Note: the PDK is modified. The flow below ran on IHP SG13G2 with a modified .lib file, in which the cells' delays, pin capacitances and power were randomly rescaled. The results are therefore not those of the original IHP SG13G2. The other PDK files (.lef, .gds, wire RC) are unchanged.

## src/rtl/predecode_ir.sv

```systemverilog
// Opcode predecode, instruction register and T-state counter for the 6502 core.
// PD samples the data latch every advancing cycle; IR loads on the fetch cycle or takes a forced BRK.
module predecode_ir #(
  parameter logic [7:0] RESET_OPCODE = 8'h00,
  parameter logic [2:0] T_MAX        = 3'd7
) (
  input  logic       i_clk,
  input  logic       i_reset,
  input  logic       i_clk_en,
  input  logic       i_rdy,
  input  logic [7:0] i_data,
  input  logic       i_last_cycle,
  input  logic       i_int_req,
  output logic [7:0] o_pd,
  output logic [7:0] o_ir,
  output logic [2:0] o_tstate,
  output logic       o_sync,
  output logic       o_pd_onebyte,
  output logic       o_ir_onebyte,
  output logic       o_forced_brk,
  output logic       o_pc_inc
);

  localparam logic [2:0] T_FETCH = 3'd1;
  localparam logic [2:0] T_FIRST = 3'd2;

  // Implied-operand opcodes: x8 always, xA except the immediate/zp-style x1A..x7A holes.
  function automatic logic is_onebyte(input logic [7:0] op);
    return (op[3:0] == 4'h8) ||
           ((op[3:0] == 4'hA) && (op[7] || !op[4]));
  endfunction

  logic adv;
  logic in_fetch;

  assign adv      = i_clk_en && i_rdy;
  assign in_fetch = (o_tstate == T_FETCH);

  // NOTE: every state register below is written with <= so all of them see the
  // pre-edge values of each other; blocking writes here would create ordering bugs.
  always_ff @(posedge i_clk) begin
    if (i_reset) begin
      o_pd         <= 8'h00;
      o_ir         <= RESET_OPCODE;
      o_tstate     <= T_FIRST;
      o_ir_onebyte <= 1'b0;
      o_forced_brk <= 1'b1;
    end else if (adv) begin
      o_pd <= i_data;
      if (in_fetch) begin
        o_tstate <= T_FIRST;
        if (i_int_req) begin
          o_ir         <= RESET_OPCODE;
          o_forced_brk <= 1'b1;
          o_ir_onebyte <= 1'b0;
        end else begin
          o_ir         <= i_data;
          o_forced_brk <= 1'b0;
          o_ir_onebyte <= is_onebyte(i_data);
        end
      end else if (i_last_cycle) begin
        o_tstate <= T_FETCH;
      end else if (o_tstate < T_MAX) begin
        o_tstate <= o_tstate + 3'd1;
      end
    end
  end

  // Fetch-cycle PC increment is suppressed when BRK is being injected.
  assign o_sync       = in_fetch;
  assign o_pd_onebyte = is_onebyte(o_pd);
  assign o_pc_inc     = in_fetch && !i_int_req;

endmodule

```

## config.mk

```make
export PLATFORM = ihp-sg13g2
export DESIGN_NAME = predecode_ir
export DESIGN_NICKNAME = d
export VERILOG_FILES = /design/src/rtl/predecode_ir.sv
export SDC_FILE = /design/constraint.sdc
export NUM_CORES = 1
export LEC_CHECK = 0
export BUFFER_PORTS_ARGS = -buffer_cell sg13g2_buf_2
export CAP_MARGIN = 20
export CORE_MARGIN = 25
export CORE_UTILIZATION = 25
export DETAILED_ROUTE_END_ITERATION = 7
export LIB_FILES = /design/modified/sg13g2_stdcell_typ_1p20V_25C.lib
export PLACE_DENSITY = 0.48
export SLEW_MARGIN = 5
export SYNTH_ARGS = -nofsm -noshare
export SYNTH_HDL_FRONTEND = slang
export SYNTH_SLANG_ARGS = --single-unit
```

## constraint.sdc

```tcl
create_clock -name i_clk -period 1.3 [get_ports i_clk]
set_clock_uncertainty 0.2 [all_clocks]
set_input_delay 0.065 -clock i_clk [delete_from_list [all_inputs] [get_ports i_clk]]
set_output_delay 0.065 -clock i_clk [all_outputs]
set_load 0.03 [all_outputs]
```

## ihp-sg13g2_excerpts/config.mk

```make
# Some lines of ihp-sg13g2/config.mk
# A value set with ?= is a default, which the design's own settings replace.
export DONT_USE_CELLS += \
sg13g2_lgcp_1 \
sg13g2_sighold \
sg13g2_slgcp_1 \
sg13g2_dfrbp_2
export CORE_MARGIN ?= 17.5
export PLACE_DENSITY ?= 0.65
export MIN_ROUTING_LAYER    ?= Metal2
export MAX_ROUTING_LAYER    ?= Metal5
```

## ihp-sg13g2_excerpts/tech.lef

```lef
# Some lines of ihp-sg13g2/lef/sg13g2_tech.lef
LAYER Metal1
  TYPE ROUTING ;
  DIRECTION HORIZONTAL ;
  PITCH 0.42 ;
  WIDTH 0.16 ;
END Metal1
LAYER Metal2
  TYPE ROUTING ;
  DIRECTION VERTICAL ;
  PITCH 0.48 ;
  WIDTH 0.20 ;
END Metal2
LAYER Metal3
  TYPE ROUTING ;
  DIRECTION HORIZONTAL ;
  PITCH 0.42 ;
  WIDTH 0.20 ;
END Metal3
LAYER Metal4
  TYPE ROUTING ;
  DIRECTION VERTICAL ;
  PITCH 0.48 ;
  WIDTH 0.20 ;
END Metal4
LAYER Metal5
  TYPE ROUTING ;
  DIRECTION HORIZONTAL ;
  PITCH 0.42 ;
  WIDTH 0.20 ;
END Metal5
# Some lines of ihp-sg13g2/lef/sg13g2_stdcell.lef
SITE CoreSite
  CLASS CORE ;
  SIZE 0.48 BY 3.78 ;
END CoreSite
```

## ihp-sg13g2_excerpts/setRC.tcl

```tcl
# Some lines of ihp-sg13g2/setRC.tcl
# Resistance in kohm and capacitance in pF, per um of wire. Final timing uses extracted values instead.
set_layer_rc -layer Metal2 -resistance 2.53519E-03 -capacitance 1.69121E-04
set_layer_rc -layer Metal3 -resistance 1.54329E-03 -capacitance 1.82832E-04
set_layer_rc -layer Metal4 -resistance 6.31424E-04 -capacitance 1.66454E-04
set_layer_rc -layer Metal5 -resistance 6.84051E-04 -capacitance 8.57431E-05
set_wire_rc -signal -resistance 2.07259E-03 -capacitance 1.73072E-04
set_wire_rc -clock -resistance 2.48603E-03 -capacitance 1.44812E-04
```

## ihp-sg13g2_excerpts/modified/cells.lib

```liberty
/* modified .lib: these are not the original PDK's values */
/* Excerpt of the modified library that the flow read. Cells: for some kinds of gate, the type with
   the most total area after synthesis (run 1). Some cells of the worst setup path after layout (run
   1) are included. Some of that path's arcs have their delay table, with only the index points near
   the path's slews and loads. Where several tables fit an arc's edges, the slowest sets its delay;
   tables that set no delay on this path are left out. The other tables are samples, cut to their
   first index points. Everything else is left out. */
/* /design/modified/sg13g2_stdcell_typ_1p20V_25C.lib (modified) */
library (sg13g2_stdcell_typ_1p20V_25C) {
  delay_model : table_lookup;
  capacitive_load_unit (1,pf);
  leakage_power_unit : "1pW";
  time_unit : "1ns";
  voltage_unit : "1V";
  input_threshold_pct_fall : 50;
  input_threshold_pct_rise : 50;
  nom_voltage : 1.2;
  output_threshold_pct_fall : 50;
  output_threshold_pct_rise : 50;
  slew_lower_threshold_pct_fall : 20;
  slew_lower_threshold_pct_rise : 20;
  slew_upper_threshold_pct_fall : 80;
  slew_upper_threshold_pct_rise : 80;
  power_lut_template (POWER_7x7ds1) {
    variable_1 : input_transition_time;
    variable_2 : total_output_net_capacitance;
  }
  lu_table_template (TIMING_DELAY_7x7ds1) {
    variable_1 : input_net_transition;
    variable_2 : total_output_net_capacitance;
  }
  power_lut_template (passive_POWER_7x1ds1) {
    variable_1 : input_transition_time;
  }
  cell (sg13g2_a21o_1) {
    area : 12.7008;
    cell_leakage_power : 275.435;
    pin (X) {
      direction : "output";
      function : "((A1*A2)+B1)";
      timing () {
        related_pin : "B1";
        timing_sense : positive_unate;
        timing_type : combinational;
        when : "(A1 * !A2)";
        cell_rise (TIMING_DELAY_7x7ds1) {
          index_1 ("0.0186, 0.0966");
          index_2 ("0.001, 0.0234, 0.039");
          values ( \
            "0.0491913, 0.110839, 0.151082", \
            "0.0808622, 0.143961, 0.18433" \
          );
        }
      }
      internal_power () {
        related_pin : "B1";
        rise_power (POWER_7x7ds1) {
          index_1 ("0.0186, 0.0966, 0.174");
          index_2 ("0.001, 0.0234");
          values ( \
            "0.00700097, 0.00746711", \
            "0.00660215, 0.00699776", \
            "0.00661008, 0.00687355" \
          );
        }
      }
    }
    pin (A1) {
      direction : "input";
      capacitance : 0.00277193;
    }
    pin (A2) {
      direction : "input";
      capacitance : 0.00286349;
    }
    pin (B1) {
      direction : "input";
      capacitance : 0.00268426;
    }
  }
  cell (sg13g2_and2_1) {
    area : 9.072;
    cell_leakage_power : 246.322;
    pin (X) {
      direction : "output";
      function : "(A*B)";
      timing () {
        related_pin : "B";
        timing_sense : positive_unate;
        timing_type : combinational;
        cell_rise (TIMING_DELAY_7x7ds1) {
          index_1 ("0.0186, 0.0966");
          index_2 ("0.001, 0.0234, 0.039");
          values ( \
            "0.0503137, 0.099192, 0.130141", \
            "0.0722652, 0.121704, 0.152693" \
          );
        }
      }
    }
    pin (A) {
      direction : "input";
      capacitance : 0.00241543;
    }
    pin (B) {
      direction : "input";
      capacitance : 0.00240931;
    }
  }
  cell (sg13g2_buf_2) {
    area : 9.072;
    cell_leakage_power : 270.502;
    pin (X) {
      direction : "output";
      function : "A";
      timing () {
        related_pin : "A";
        timing_sense : positive_unate;
        timing_type : combinational;
        cell_fall (TIMING_DELAY_7x7ds1) {
          index_1 ("0.0186, 0.0966, 0.174");
          index_2 ("0.001, 0.0468");
          values ( \
            "0.0671525, 0.134825", \
            "0.107062, 0.176164", \
            "0.1333, 0.204498" \
          );
        }
      }
    }
    pin (A) {
      direction : "input";
      capacitance : 0.00264545;
    }
  }
  cell (sg13g2_dfrbpq_1) {
    area : 48.9888;
    cell_leakage_power : 678.986;
    pin (Q) {
      direction : "output";
      function : "IQ";
      timing () {
        related_pin : "CLK";
        timing_sense : non_unate;
        timing_type : rising_edge;
        cell_rise (TIMING_DELAY_7x7ds1) {
          index_1 ("0.0186, 0.0966");
          index_2 ("0.001, 0.0234, 0.039");
          values ( \
            "0.162564, 0.230418, 0.275467", \
            "0.201638, 0.27009, 0.315259" \
          );
        }
      }
    }
    pin (CLK) {
      direction : "input";
      capacitance : 0.00312974;
      internal_power () {
        rise_power (passive_POWER_7x1ds1) {
          index_1 ("0.0186, 0.0966");
          values ( \
            "0.0135876, 0.0131124" \
          );
        }
      }
    }
    pin (D) {
      direction : "input";
      capacitance : 0.00160417;
    }
    pin (RESET_B) {
      direction : "input";
      capacitance : 0.00574793;
    }
    ff (IQ,IQN) {
      clear : "RESET_B'";
      clocked_on : "CLK";
      next_state : "D";
    }
  }
  cell (sg13g2_inv_1) {
    area : 5.4432;
    cell_leakage_power : 116.556;
    pin (Y) {
      direction : "output";
      function : "!(A)";
      timing () {
        related_pin : "A";
        timing_sense : negative_unate;
        timing_type : combinational;
        cell_rise (TIMING_DELAY_7x7ds1) {
          index_1 ("0.0186, 0.0966, 0.174");
          index_2 ("0.001, 0.0234, 0.039");
          values ( \
            "0.0220042, 0.0908397, 0.137107", \
            "0.0426217, 0.136296, 0.184406", \
            "0.0529215, 0.172302, 0.226024" \
          );
        }
      }
    }
    pin (A) {
      direction : "input";
      capacitance : 0.00338359;
    }
  }
  cell (sg13g2_mux2_1) {
    area : 18.144;
    cell_leakage_power : 302.997;
    pin (X) {
      direction : "output";
      function : "(!S*A0)+(S*A1)";
      timing () {
        related_pin : "A0";
        timing_sense : positive_unate;
        timing_type : combinational;
        cell_rise (TIMING_DELAY_7x7ds1) {
          index_1 ("0.0186, 0.0966, 0.174");
          index_2 ("0.001, 0.0234");
          values ( \
            "0.0637652, 0.120764", \
            "0.0924288, 0.149696", \
            "0.111934, 0.169922" \
          );
        }
      }
    }
    pin (A0) {
      direction : "input";
      capacitance : 0.00233566;
    }
    pin (A1) {
      direction : "input";
      capacitance : 0.00242307;
    }
    pin (S) {
      direction : "input";
      capacitance : 0.00424226;
    }
  }
  cell (sg13g2_nand2_1) {
    area : 7.2576;
    cell_leakage_power : 92.62;
    pin (Y) {
      direction : "output";
      function : "!(A*B)";
      timing () {
        related_pin : "A";
        timing_sense : negative_unate;
        timing_type : combinational;
        cell_rise (TIMING_DELAY_7x7ds1) {
          index_1 ("0.0186, 0.0966");
          index_2 ("0.001, 0.0234");
          values ( \
            "0.0231724, 0.0885975", \
            "0.0445797, 0.132103" \
          );
        }
      }
      internal_power () {
        related_pin : "B";
        rise_power (POWER_7x7ds1) {
          index_1 ("0.0186, 0.0966");
          index_2 ("0.001, 0.0234");
          values ( \
            "0.00209078, 0.00224892", \
            "0.00192727, 0.00210301" \
          );
        }
      }
    }
    pin (A) {
      direction : "input";
      capacitance : 0.00294365;
    }
    pin (B) {
      direction : "input";
      capacitance : 0.00303768;
    }
  }
  cell (sg13g2_nor2_1) {
    area : 7.2576;
    cell_leakage_power : 105.313;
    pin (Y) {
      direction : "output";
      function : "!(A+B)";
    }
    pin (A) {
      direction : "input";
      capacitance : 0.00279743;
    }
    pin (B) {
      direction : "input";
      capacitance : 0.00268554;
    }
  }
  cell (sg13g2_nor4_2) {
    area : 21.7728;
    pin (Y) {
      direction : "output";
      function : "!(A+B+C+D)";
      timing () {
        related_pin : "B";
        timing_sense : negative_unate;
        timing_type : combinational;
        cell_rise (TIMING_DELAY_7x7ds1) {
          index_1 ("0.0186, 0.0966, 0.174");
          index_2 ("0.001, 0.0468");
          values ( \
            "0.0659692, 0.23635", \
            "0.0816986, 0.252903", \
            "0.0919361, 0.266068" \
          );
        }
      }
    }
    pin (A) {
      direction : "input";
      capacitance : 0.00529817;
    }
    pin (B) {
      direction : "input";
      capacitance : 0.00525979;
    }
    pin (C) {
      direction : "input";
      capacitance : 0.0052183;
    }
    pin (D) {
      direction : "input";
      capacitance : 0.00509125;
    }
  }
  cell (sg13g2_o21ai_1) {
    area : 9.072;
    cell_leakage_power : 217.821;
    pin (Y) {
      direction : "output";
      function : "!((A1+A2)*B1)";
      timing () {
        related_pin : "A1";
        timing_sense : negative_unate;
        timing_type : combinational;
        cell_rise (TIMING_DELAY_7x7ds1) {
          index_1 ("0.0186, 0.0966, 0.174");
          index_2 ("0.001, 0.0234");
          values ( \
            "0.0534732, 0.178902", \
            "0.0762786, 0.204826", \
            "0.0911072, 0.227012" \
          );
        }
      }
    }
    pin (A1) {
      direction : "input";
      capacitance : 0.00286582;
    }
    pin (A2) {
      direction : "input";
      capacitance : 0.00283951;
    }
    pin (B1) {
      direction : "input";
      capacitance : 0.00272819;
    }
  }
  cell (sg13g2_or2_1) {
    area : 9.072;
    cell_leakage_power : 232.088;
    pin (X) {
      direction : "output";
      function : "(A+B)";
      timing () {
        related_pin : "A";
        timing_sense : positive_unate;
        timing_type : combinational;
        cell_fall (TIMING_DELAY_7x7ds1) {
          index_1 ("0.0186, 0.0966, 0.174");
          index_2 ("0.001, 0.0234");
          values ( \
            "0.0936556, 0.15895", \
            "0.123309, 0.189434", \
            "0.144021, 0.211845" \
          );
        }
      }
    }
    pin (A) {
      direction : "input";
      capacitance : 0.00214781;
    }
    pin (B) {
      direction : "input";
      capacitance : 0.00199849;
    }
  }
  cell (sg13g2_tiehi) {
    area : 7.2576;
    cell_leakage_power : 68.518;
    pin (L_HI) {
      direction : "output";
      function : "1";
    }
  }
}
```

(results with the modified .lib)
Cells and area after synthesis (run 1), for the excerpt's cell types
{"lib_cell": "dfrbpq_1", "n": 21, "area_um2": 1028.8}
{"lib_cell": "nand2_1", "n": 17, "area_um2": 123.4}
{"lib_cell": "a21o_1", "n": 9, "area_um2": 114.3}
{"lib_cell": "and2_1", "n": 9, "area_um2": 81.6}
{"lib_cell": "nor2_1", "n": 5, "area_um2": 36.3}
{"lib_cell": "nor4_2", "n": 1, "area_um2": 21.8}
{"lib_cell": "buf_2", "n": 2, "area_um2": 18.1}
{"lib_cell": "mux2_1", "n": 1, "area_um2": 18.1}
{"lib_cell": "o21ai_1", "n": 2, "area_um2": 18.1}
{"lib_cell": "inv_1", "n": 3, "area_um2": 16.3}
{"lib_cell": "or2_1", "n": 1, "area_um2": 9.1}
{"lib_cell": "tiehi", "n": 1, "area_um2": 7.3}
{"lib_cell": "other types (11)", "n": 23, "area_um2": 239.5}
{"lib_cell": "total", "n": 95, "area_um2": 1732.8}

Cell delays on the worst setup path of the routed design (run 1)
Extracted parasitics: loads include the wires, and delays are computed at the effective capacitance, not at the whole load.
{"block": "layout_launch", "kind": "in2reg", "port_arrival_ns": 0.0650}
{"lib_cell": "dlygate4sd3_1", "arc": "A to X", "edges": "fall to fall", "wire_delay_in_ns": 0.0002, "input_slew_ns": 0.0004, "load_cap_pF": 0.0093, "cell_delay_ns": 0.4156, "out_arrival_ns": 0.4807}
{"lib_cell": "buf_2", "arc": "A to X", "edges": "fall to fall", "wire_delay_in_ns": 0.0002, "input_slew_ns": 0.0606, "load_cap_pF": 0.0039, "cell_delay_ns": 0.0930, "out_arrival_ns": 0.5739}
{"lib_cell": "or2_1", "arc": "A to X", "edges": "fall to fall", "wire_delay_in_ns": 0.0000, "input_slew_ns": 0.0234, "load_cap_pF": 0.0130, "cell_delay_ns": 0.1302, "out_arrival_ns": 0.7042}
{"lib_cell": "nor4_2", "arc": "B to Y", "edges": "fall to rise", "wire_delay_in_ns": 0.0002, "input_slew_ns": 0.0573, "load_cap_pF": 0.0188, "cell_delay_ns": 0.1400, "out_arrival_ns": 0.8443}
{"lib_cell": "buf_2", "arc": "A to X", "edges": "rise to rise", "wire_delay_in_ns": 0.0003, "input_slew_ns": 0.1323, "load_cap_pF": 0.0189, "cell_delay_ns": 0.1459, "out_arrival_ns": 0.9905}
{"lib_cell": "and2_1", "arc": "B to X", "edges": "rise to rise", "wire_delay_in_ns": 0.0004, "input_slew_ns": 0.0570, "load_cap_pF": 0.0033, "cell_delay_ns": 0.0661, "out_arrival_ns": 1.0570}
{"lib_cell": "a21o_1", "arc": "B1 to X", "edges": "rise to rise", "wire_delay_in_ns": 0.0000, "input_slew_ns": 0.0198, "load_cap_pF": 0.0037, "cell_delay_ns": 0.0570, "out_arrival_ns": 1.1140}
{"block": "layout_path_end", "arrival_ns": 1.1140, "required_time_ns": 1.1936, "path_slack_ns": 0.0796}

(results with the modified .lib)
==> results of run 1 <==
[critical path, delay by kind of cell]
kind	cells	cell delay [ns]
AOI/OAI and AO/OA	1	0.06
buffers and inverters	3	0.66
and+or+nand+nor	3	0.34
[routing by layer]
metal / up-vias / part of all wire / track usage
Metal5: - / 0 / 0
Metal4: 0 / 0.023 / 0
Metal3: 18 / 0.36 / 0.04720
Metal2: 396 / 0.61 / 0.09982
Metal1: 480 / - / -
[synthesized netlist by cell type]
cell      number
nand3_1        2
nor2b_1        1
a21oi_2        1
nand3b_1       2
nand2_2        1
buf_2          2
and2_1         9
and4_1         1
nor2_1         5
nand2_1       17
nor4_2         1
or2_1          1
tiehi          1
inv_1          3
a21oi_1       11
o21ai_1        2
mux2_1         1
nor4_1         1
buf_1          1
dfrbpq_1      21
nand2b_2       1
a21o_1         9
a221oi_1       1
[power groups by stage]
stage / Clock, mW / Combinational [mW] / Sequential (mW)
2_1_floorplan: 0 / 0.0431 / 1.12
4_1_cts: 0.401 / 0.146 / 1.09
3_3_place_gp: 0 / 0.110 / 1.11
3_5_place_dp: 0 / 0.111 / 1.11
5_1_grt: 0.428 / 0.158 / 1.09
6_report: 0.384 / 0.146 / 1.09
[how the worst max path moves through the flow]
stage	start	cells past startpoint	to	slack, ns
2_1_floorplan	o_tstate[1]$_SDFFE_PP1P_	4	o_ir[0]$_SDFFE_PP0P_	0.12
3_3_place_gp	o_tstate[2]$_SDFFE_PP0P_	5	o_ir[3]$_SDFFE_PP0P_	0.13
3_5_place_dp	o_tstate[2]$_SDFFE_PP0P_	5	o_ir[3]$_SDFFE_PP0P_	0.13
4_1_cts	i_int_req	7	o_ir[3]$_SDFFE_PP0P_	0.04
5_1_grt	i_clk_en	6	o_ir[0]$_SDFFE_PP0P_	0.02
6_report	i_int_req	7	o_ir[4]$_SDFFE_PP0P_	0.08
[logic make-up (layout without fill, tap and decap cells)]
family	Yosys count	in the layout
multiplexers	1	1
AND/OR/NAND/NOR	42	42
buffers and inverters	6	68
AO/OA/AOI/OAI	24	24
other	1	21
flip-flops	21	21
[metrics by stage]
stage,utilization,area (µm²),power (mW)
floorplan,-,1878,1.165
global placement,0.3394,2224,1.218
detailed placement,0.3394,2224,1.220
CTS,0.3854,2526,1.640
global route,0.3879,2542,1.679
finish,0.3879,2542,1.623
[registers in the layout (all words and copies together), names as in the netlist]
signal / count
o_tstate: 3
o_ir: 8
o_ir_onebyte: 1
o_forced_brk: 1
o_pd: 8
[area by class of cell]
cell class | instances | area [µm²] | share of cell area
tie cells | 21 | 152.4 | 0.05996
repair buffers | 57 | 600.6 | 0.2363
flip-flops and latches | 21 | 1029 | 0.4047
inverters | 3 | 16.33 | 0.006424
multi-input cells | 67 | 655.0 | 0.2577
clock inverters | 3 | 16.33 | 0.006424
clock buffers | 5 | 72.58 | 0.02855
[cell usage in the layout (no fill, tap or decap), drive strengths merged]
master and count:
mux2 1, nand2 18, nor2b 1, o21ai 2, or2 1, a221oi 1, dlygate4sd3 13, nor4 2
nor2 5, buf 49, dfrbpq 21, a21oi 12, nand3b 2, and2 9, inv 6, and4 1
a21o 9, nand3 2, tiehi 21, nand2b 1
[timing repair]
action	in CTS	in global routing
hold buffers	13	0
hold endpoints to repair	21	0
setup buffers	0	2
setup endpoints to repair	0	3
==> metrics.txt, run 1 <==
Worst EP required=1.19 ns; Hold/Removal Path Class=flop to flop; worst hold slack=0.1087 ns; Slew headroom=0.9277; die height=between 100 and 150 µm; core box area=0.006554 mm²; CTS tree=built; Sw Share=0.1418; Clock Power Share=0.236; critical path launch point type=input pin; Max H-tree Level=2; final wirelength=4371 µm; max-fanout violation count=0; leakage power=316.0 nW; DRC errors left=0; share of cells above drive strength 1=0.2655; Slowest-stage cell, CP=dlygate4sd3_1; YS warnings=1; chip width=133.3 µm; XOR/XNOR Fraction of Synth Area=0; CP most frequent cell=buf_2; crit share post-route=0.9387; Inserted Diodes=0; synthesized area per cell=18.24 µm²; cell area power density=roughly 640 mW/mm²; PostCTS Resize Cnt=0; total grt overflow=0; Place WS=0.1255 ns; worst hold endpoint=o_pd[5]$_SDFFE_PP0P_; worst setup margin=0.07964 ns; beginning of the worst hold path=o_pd[5]$_SDFFE_PP0P_; initial core utilization=0.2644; Pre-antenna DRT Iters=4; worst skew pair latency=0.21 ns; Critical R2R Launch=o_tstate[1]$_SDFFE_PP1P_; io pins=38; placed cell count=around 150; Metal3 WL=around 1600 µm; initial antenna violation count=0; DR iter-0 viols=53; Clock transition at path regs=around 0.050 ns; fmax=819.4 MHz; most area-hungry cell type in the Yosys netlist=dfrbpq_1; R2R depth=5; CTS Sinks=21; Critical Path Sink Type=flop; slew of the pin with the lowest slew margin=roughly 0.18 ns; Fillers=437; overall routing resource usage=0.03518; Row Count=21; mapped cell area=0.001733 mm²; largest net degree at the start of global routing=9; WL Metal4=99 µm; via/cell ratio=5.051; multiplexer area fraction after synthesis=0.01047; internal power=1.393 mW; Syn-to-layout area delta=46.70%; P_sw=0.2301 mW; combinational family with the most area after synthesis=simple AND/OR/NAND/NOR gates; Root Driver=buf_4; Synth Instances=95; crit path time final=1.220 ns; outcome=complete, no violations; final net count=190; max_cap viols=0; RePlAce Congestion=~0.48; TAP cells=0; Compound-Gate Fraction of Synth Area=0.1508; Slew Viols, Final=0; top cells by area, synth=dfrbpq_1, nand2_1, a21o_1; hold depth=2; via count=894; Final setup violation count=0; share of power burned in registers=0.674; first-pass GRT wire length=6465 µm; setup TNS=0 ns; DRT Metal2 WL=2683 µm; number of CTS-inserted buffers=5; Clock Path Buffers=2; final hold viol count=0; area share of the largest cell type after synthesis=0.5937; total die area=0.01776 mm²; Post-Layout Cell Count=177; Worst R2R End=o_ir[0]$_SDFFE_PP0P_; r2r setup slk=0.16 ns; Setup CP Type=input pin to flop; post-synthesis sequential area ratio=0.5937; RSZ-0062 raised after global routing=false; Logic pwr share=0.090; post-synth cell types=23; antenna-violating nets left=0; DPL Wire Length=between 3000 and 4000 µm; area share of and/or/nand/nor cells after synthesis=0.2168; crit path DAT=1.11 ns; CP max FO=4; worst path cell trace=dlygate4sd3_1, buf_2, or2_1, nor4_2, buf_2, and2_1, a21o_1; drt wl/cell=between 20 and 25 µm; worst-case vdd ir drop=4.944 mV; Largest stage delay, worst path=approximately 0.42 ns; vias in the first global route=slightly above 900; Port-buffer cells=37; post-synthesis sequential element count=21
(Power assumes the default switching activity.)
==> run 2: changes to the inputs <==
--- a/config.mk
+++ b/config.mk
@@ -10,6 +10,7 @@
 export CORE_MARGIN = 25
 export CORE_UTILIZATION = 25
 export DETAILED_ROUTE_END_ITERATION = 7
+export GPL_ROUTABILITY_DRIVEN = 0
 export LIB_FILES = /design/modified/sg13g2_stdcell_typ_1p20V_25C.lib
 export PLACE_DENSITY = 0.48
 export SLEW_MARGIN = 5
==> constraint.sdc (replaced) <==
create_clock -name i_clk -period 1.3 [get_ports i_clk]
set_clock_uncertainty 0.2 [all_clocks]
set_input_delay 0.13 -clock i_clk [delete_from_list [all_inputs] [get_ports i_clk]]
set_output_delay 0.13 -clock i_clk [all_outputs]
set_load 0.03 [all_outputs]
(results with the modified .lib)
==> metrics.txt, run 2 (synthesis gave the netlist of run 1 again) <==
largest net degree at the start of global routing=9 (unchanged); TAP cells=0 (unchanged); Slowest-stage cell, CP=dlygate4sd3_1 (unchanged); final hold viol count=1 (was 0); overall routing resource usage=0.03455 (was 0.03518); CP most frequent cell=dlygate4sd3_1 (was buf_2); core box area=0.006554 mm² (unchanged); RSZ-0062 raised after global routing=false (unchanged); CP max FO=2 (was 4); via/cell ratio=4.966 (was 5.051); slew of the pin with the lowest slew margin=0.2093 ns (was 0.1814 ns); die height=133.3 µm (unchanged); Final setup violation count=0 (unchanged); PostCTS Resize Cnt=0 (unchanged); DRC errors left=0 (unchanged); Worst R2R End=o_ir[3]$_SDFFE_PP0P_ (was o_ir[0]$_SDFFE_PP0P_); placed cell count=155 (was 154); io pins=38 (unchanged); drt wl/cell=23.77 µm (was 24.69 µm); Clock transition at path regs=0.05 ns (about the same); failing checks=hold timing; Syn-to-layout area delta=47.23% (was 46.70%); worst hold slack=-0.002304 ns (was 0.1087 ns); crit path DAT=1.14 ns (was 1.11 ns); Place WS=0.1381 ns (was 0.1255 ns); Row Count=21 (unchanged); max_cap viols=0 (unchanged); first-pass GRT wire length=6451 µm (was 6465 µm); final net count=190 (unchanged); final wirelength=4208 µm (was 4371 µm); total die area=0.01776 mm² (unchanged); share of cells above drive strength 1=0.2655 (unchanged); Pwr Total=1.631 mW (was 1.623 mW); DPL Wire Length=3310 µm (was 3375 µm); R2R depth=5 (unchanged); Root Driver=buf_4 (unchanged); setup TNS=0 ns (unchanged); fmax=804.0 MHz (was 819.4 MHz); initial core utilization=0.2644 (unchanged); CTS tree=built (unchanged); Clock Path Buffers=2 (unchanged); cell area power density=639.5 mW/mm² (was 638.5 mW/mm²); Hold/Removal Path Class=input pin to flop (was flop to flop); crit path time final=1.244 ns (was 1.220 ns); Pre-antenna DRT Iters=4 (unchanged); chip width=133.3 µm (unchanged); r2r setup slk=0.13 ns (was 0.16 ns); total grt overflow=0 (unchanged); via count=879 (was 894); commonest non-fill, non-tap cell in the layout=buf_2 (unchanged); Multi-input gate area=655.0 µm² (unchanged); Critical R2R Launch=o_tstate[1]$_SDFFE_PP1P_ (unchanged); Post-Layout Cell Count=177 (unchanged); Slew Viols, Final=0 (unchanged); leakage power=317.8 nW (was 316.0 nW); Largest stage delay, worst path=0.42 ns (about the same); outcome=complete, but fails checks (was complete, no violations); worst path cell trace=dlygate4sd3_1, buf_2, nand2_1, dlygate4sd3_1, a21oi_1 (was dlygate4sd3_1, buf_2, or2_1, nor4_2, buf_2, and2_1, a21o_1); CTS Sinks=21 (unchanged); worst skew pair latency=0.22 ns (was 0.21 ns); Setup CP Type=input pin to flop (unchanged); Inserted Diodes=0 (unchanged); vias in the first global route=961 (was 934); Worst setup endpoint=o_pd[5]$_SDFFE_PP0P_ (was o_ir[4]$_SDFFE_PP0P_); Worst EP required=1.19 ns (about the same); Slew headroom=0.9165 (was 0.9277); DR iter-0 viols=63 (was 53); max-fanout violation count=0 (unchanged); worst-case vdd ir drop=3.531 mV (was 4.944 mV); sequential cell area=0.001029 mm² (unchanged); Critical Path Sink Type=flop (unchanged); commonest non-fill, non-tap cells in the layout=buf_2, dfrbpq_1, tiehi, nand2_1, dlygate4sd3_1 (unchanged); crit share post-route=0.9567 (was 0.9387); initial antenna violation count=0 (unchanged); number of CTS-inserted buffers=5 (unchanged); Regs by FF count=o_ir: 8 flops, o_pd: 8 flops, o_tstate: 3 flops (unchanged); Max H-tree Level=2 (unchanged); Port-buffer cells=37 (unchanged); Setup crit start=i_data[5] (was i_int_req); Fillers=436 (was 437); post-CTS setup buffer count=0 (unchanged); antenna-violating nets left=0 (unchanged); critical path launch point type=input pin (unchanged); worst setup margin=0.05627 ns (was 0.07964 ns)
## run 2: how the worst min path moves through the flow
stage | depth (start not counted) | endpoint | start | slack (ns)
floorplan | 1 | o_tstate[2]$_SDFFE_PP0P_ | i_last_cycle | 0.02
global placement | 2 | o_pd[6]$_SDFFE_PP0P_ | o_pd[6]$_SDFFE_PP0P_ | 0.09
detailed placement | 2 | o_pd[5]$_SDFFE_PP0P_ | o_pd[5]$_SDFFE_PP0P_ | 0.1
CTS | 4 | o_forced_brk$_SDFFE_PP1P_ | i_clk_en | 0.002
global route | 4 | o_forced_brk$_SDFFE_PP1P_ | i_rdy | 0.01
finish | 4 | o_forced_brk$_SDFFE_PP1P_ | i_clk_en | -0.002
## run 2: layout make-up
cell class	instances	share of cell area
inverters	3	0.006401
clock inverters	3	0.006401
repair buffers	57	0.2390
flip-flops and latches	21	0.4033
clock buffers	5	0.02845
multi-input cells	67	0.2568
tie cells	21	0.05974
## run 2: metrics by stage
stage,area (µm²),util
2_1_floorplan,1878,-
3_3_place_gp,2234,0.3408
3_5_place_dp,2234,0.3408
4_1_cts,2567,0.3918
5_1_grt,2551,0.3893
6_report,2551,0.3893
## run 2: metal layers
metal   track usage  vias to the layer above  wire (µm)
Metal4            0                        0         32
Metal5            0                        -          0
Metal3      0.04740                        8       1629
Metal1            -                      480          -
Metal2      0.09670                      391       2546
## run 2: critical path, delay by kind of cell
family                 cells  cell delay [ns]
buffers and inverters      3             0.90
AND/OR/NAND/NOR            1             0.05
AO/OA/AOI/OAI              1             0.06
## run 2: power breakdown
part	switching [mW]	internal [mW]	total [mW]
logic	0.0642	0.0829	0.147
registers	0.00872	1.08	1.09
clock network	0.163	0.228	0.391
total	0.236	1.40	1.63
## run 2: what timing repair did
item | 4_1_cts | 5_1_grt
hold buffers | 15 | 0
hold endpoints to repair | 19 | 0
endpoints found under the setup margin | 0 | 1
==> run 3: changes to the inputs <==
--- a/config.mk
+++ b/config.mk
@@ -6,12 +6,12 @@
 export NUM_CORES = 1
 export LEC_CHECK = 0
 export BUFFER_PORTS_ARGS = -buffer_cell sg13g2_buf_2
-export CAP_MARGIN = 20
 export CORE_MARGIN = 25
 export CORE_UTILIZATION = 25
 export DETAILED_ROUTE_END_ITERATION = 7
 export GPL_ROUTABILITY_DRIVEN = 0
 export LIB_FILES = /design/modified/sg13g2_stdcell_typ_1p20V_25C.lib
+export MAX_ROUTING_LAYER = Metal4
 export PLACE_DENSITY = 0.48
 export SLEW_MARGIN = 5
 export SYNTH_ARGS = -nofsm -noshare
(results with the modified .lib)
==> metrics.txt, run 3 (synthesis gave the netlist of run 1 again) <==
outcome=complete, but fails checks (unchanged); failing checks=hold timing (unchanged); Slowest-stage cell, CP=dlygate4sd3_1 (unchanged); worst hold endpoint=o_forced_brk$_SDFFE_PP1P_ (unchanged); Worst EP required=1.19 ns (about the same); worst path cell trace=dlygate4sd3_1, buf_2, nand2_1, dlygate4sd3_1, a21oi_1 (unchanged); Row Count=21 (unchanged); largest net degree at the start of global routing=9 (unchanged); Metal3 WL=1613 µm (was 1629 µm); worst-case vdd ir drop=3.570 mV (was 3.531 mV); total grt overflow=0 (unchanged); Fillers=436 (unchanged); setup TNS=0 ns (unchanged); total die area=0.01776 mm² (unchanged); overall routing resource usage=0.04798 (was 0.03455); CTS Sinks=21 (unchanged); beginning of the worst hold path=i_clk_en (unchanged); Slew Viols, Final=0 (unchanged); worst skew pair latency=0.22 ns (about the same); DR iter-0 viols=57 (was 63); WL Metal4=91 µm (was 32 µm); PostCTS Resize Cnt=0 (unchanged); Critical R2R Launch=o_tstate[2]$_SDFFE_PP0P_ (was o_tstate[1]$_SDFFE_PP1P_); top sig layer=Metal4 (unchanged); DRT Metal2 WL=2487 µm (was 2546 µm); final instance area=0.002551 mm² (unchanged); Clock Path Buffers=2 (unchanged); commonest non-fill, non-tap cell in the layout=buf_2 (unchanged); leakage power=317.8 nW (unchanged); Pre-antenna DRT Iters=4 (unchanged); Max H-tree Level=2 (unchanged); Post-DP Area=0.002234 mm² (unchanged); antenna-violating nets left=0 (unchanged); final net count=190 (unchanged); crit path DAT=1.14 ns (about the same); Hold/Removal Path Class=input pin to flop (unchanged); r2r setup slk=0.14 ns (was 0.13 ns); Inserted Diodes=0 (unchanged); Root Driver=buf_4 (unchanged); Critical Path Sink Type=flop (unchanged); number of CTS-inserted buffers=5 (unchanged); Regs by FF count=o_ir: 8 flops, o_pd: 8 flops, o_tstate: 3 flops (unchanged); Worst R2R End=o_ir[3]$_SDFFE_PP0P_ (unchanged); CTS tree=built (unchanged); DRC errors left=0 (unchanged); chip width=133.3 µm (unchanged); first-pass GRT wire length=6458 µm (was 6451 µm); RSZ-0062 raised after global routing=false (unchanged); Crit path max-delay family=buffers and inverters (unchanged); fmax=802.4 MHz (was 804.0 MHz); die height=133.3 µm (unchanged); Slew headroom=0.9191 (was 0.9165); drt wl/cell=23.69 µm (was 23.77 µm); Final setup violation count=0 (unchanged); CP max FO=2 (unchanged); commonest non-fill, non-tap cells in the layout=buf_2, dfrbpq_1, tiehi, nand2_1, dlygate4sd3_1 (unchanged); Clock transition at path regs=0.05 ns (about the same); Setup CP Type=input pin to flop (unchanged); TAP cells=0 (unchanged); initial antenna violation count=0 (unchanged); final wirelength=4193 µm (was 4208 µm); worst hold slack=-0.005570 ns (was -0.002304 ns); core box area=0.006554 mm² (unchanged); share of cells above drive strength 1=0.2655 (unchanged); initial core utilization=0.2644 (unchanged); critical path launch point type=input pin (unchanged); hold depth=4 (unchanged); post-CTS setup buffer count=0 (unchanged); R2R depth=5 (unchanged); crit share post-route=0.9587 (was 0.9567); Largest stage delay, worst path=0.42 ns (about the same); Buf+Inv Stages, Crit Path=3 (unchanged); DPL Wire Length=3310 µm (unchanged); io pins=38 (unchanged); Syn-to-layout area delta=47.23% (unchanged); cell area power density=639.7 mW/mm² (was 639.5 mW/mm²); via count=885 (was 879); max-fanout violation count=0 (unchanged); final hold viol count=1 (unchanged); max_cap viols=0 (unchanged); vias in the first global route=973 (was 961); crit path time final=1.246 ns (was 1.244 ns); Port-buffer cells=37 (unchanged); via/cell ratio=5.000 (was 4.966); slew of the pin with the lowest slew margin=0.2028 ns (was 0.2093 ns); CP most frequent cell=dlygate4sd3_1 (unchanged)
[run 3: cell type report]
type | count | area (µm²) | area share
Sequential cell | 21 | 1029 | 0.4033
Multi-Input combinational cell | 67 | 655.0 | 0.2568
Timing Repair Buffer | 57 | 609.6 | 0.2390
Tie cell | 21 | 152.4 | 0.05974
Clock buffer | 5 | 72.58 | 0.02845
Clock inverter | 3 | 16.33 | 0.006401
Inverter | 3 | 16.33 | 0.006401
[run 3: worst reg2reg max path: cells and delay by family, from the launching register on]
family | cells | stage delay, ns
simple gates | 3 | 0.40
flops | 1 | 0.24
buf+inv | 1 | 0.15
compound gates | 1 | 0.06
[run 3: worst max path at each step]
| stage | cells past startpoint | endpoint | slack, ns | startpoint |
|---|---|---|---|---|
| final | 5 | o_pd[5]$_SDFFE_PP0P_ | 0.05 | i_data[5] |
| after global routing | 5 | o_pd[5]$_SDFFE_PP0P_ | 0.02 | i_data[5] |
| after CTS | 4 | o_tstate[2]$_SDFFE_PP0P_ | 0.03 | i_last_cycle |
| after detailed placement | 5 | o_ir[3]$_SDFFE_PP0P_ | 0.14 | o_tstate[2]$_SDFFE_PP0P_ |
| after global placement | 5 | o_ir[3]$_SDFFE_PP0P_ | 0.16 | o_tstate[2]$_SDFFE_PP0P_ |
| after floorplan | 4 | o_ir[0]$_SDFFE_PP0P_ | 0.12 | o_tstate[1]$_SDFFE_PP1P_ |
[run 3: what timing repair did]
action	4_1_cts	5_1_grt
endpoints found under the hold margin	19	0
setup endpoints to repair	0	1
hold buffers	15	0
[run 3: layer usage]
metal,vias to the layer above,global-route usage
Metal1,480,-
Metal2,383,0.09670
Metal3,22,0.04740
Metal4,0,0
Metal5,-,-
[run 3: report_power, final]
group | switching, mW | internal [mW]
sequential | 0.00840 | 1.08
clock | 0.164 | 0.228
combinational | 0.0643 | 0.0829
total | 0.236 | 1.40
[run 3: through the flow]
step / util / power (mW) / hold slack, ns / setup slack, ns / cells
floorplan: - / 1.165 / 0.01615 / 0.1197 / 115
global placement: 0.3408 / 1.219 / 0.09359 / 0.1563 / 155
detailed placement: 0.3408 / 1.220 / 0.09728 / 0.1381 / 155
CTS: 0.3918 / 1.645 / 0.002167 / 0.03081 / 178
global route: 0.3893 / 1.686 / 0.01133 / 0.02197 / 177
finish: 0.3893 / 1.632 / -0.005570 / 0.05366 / 177
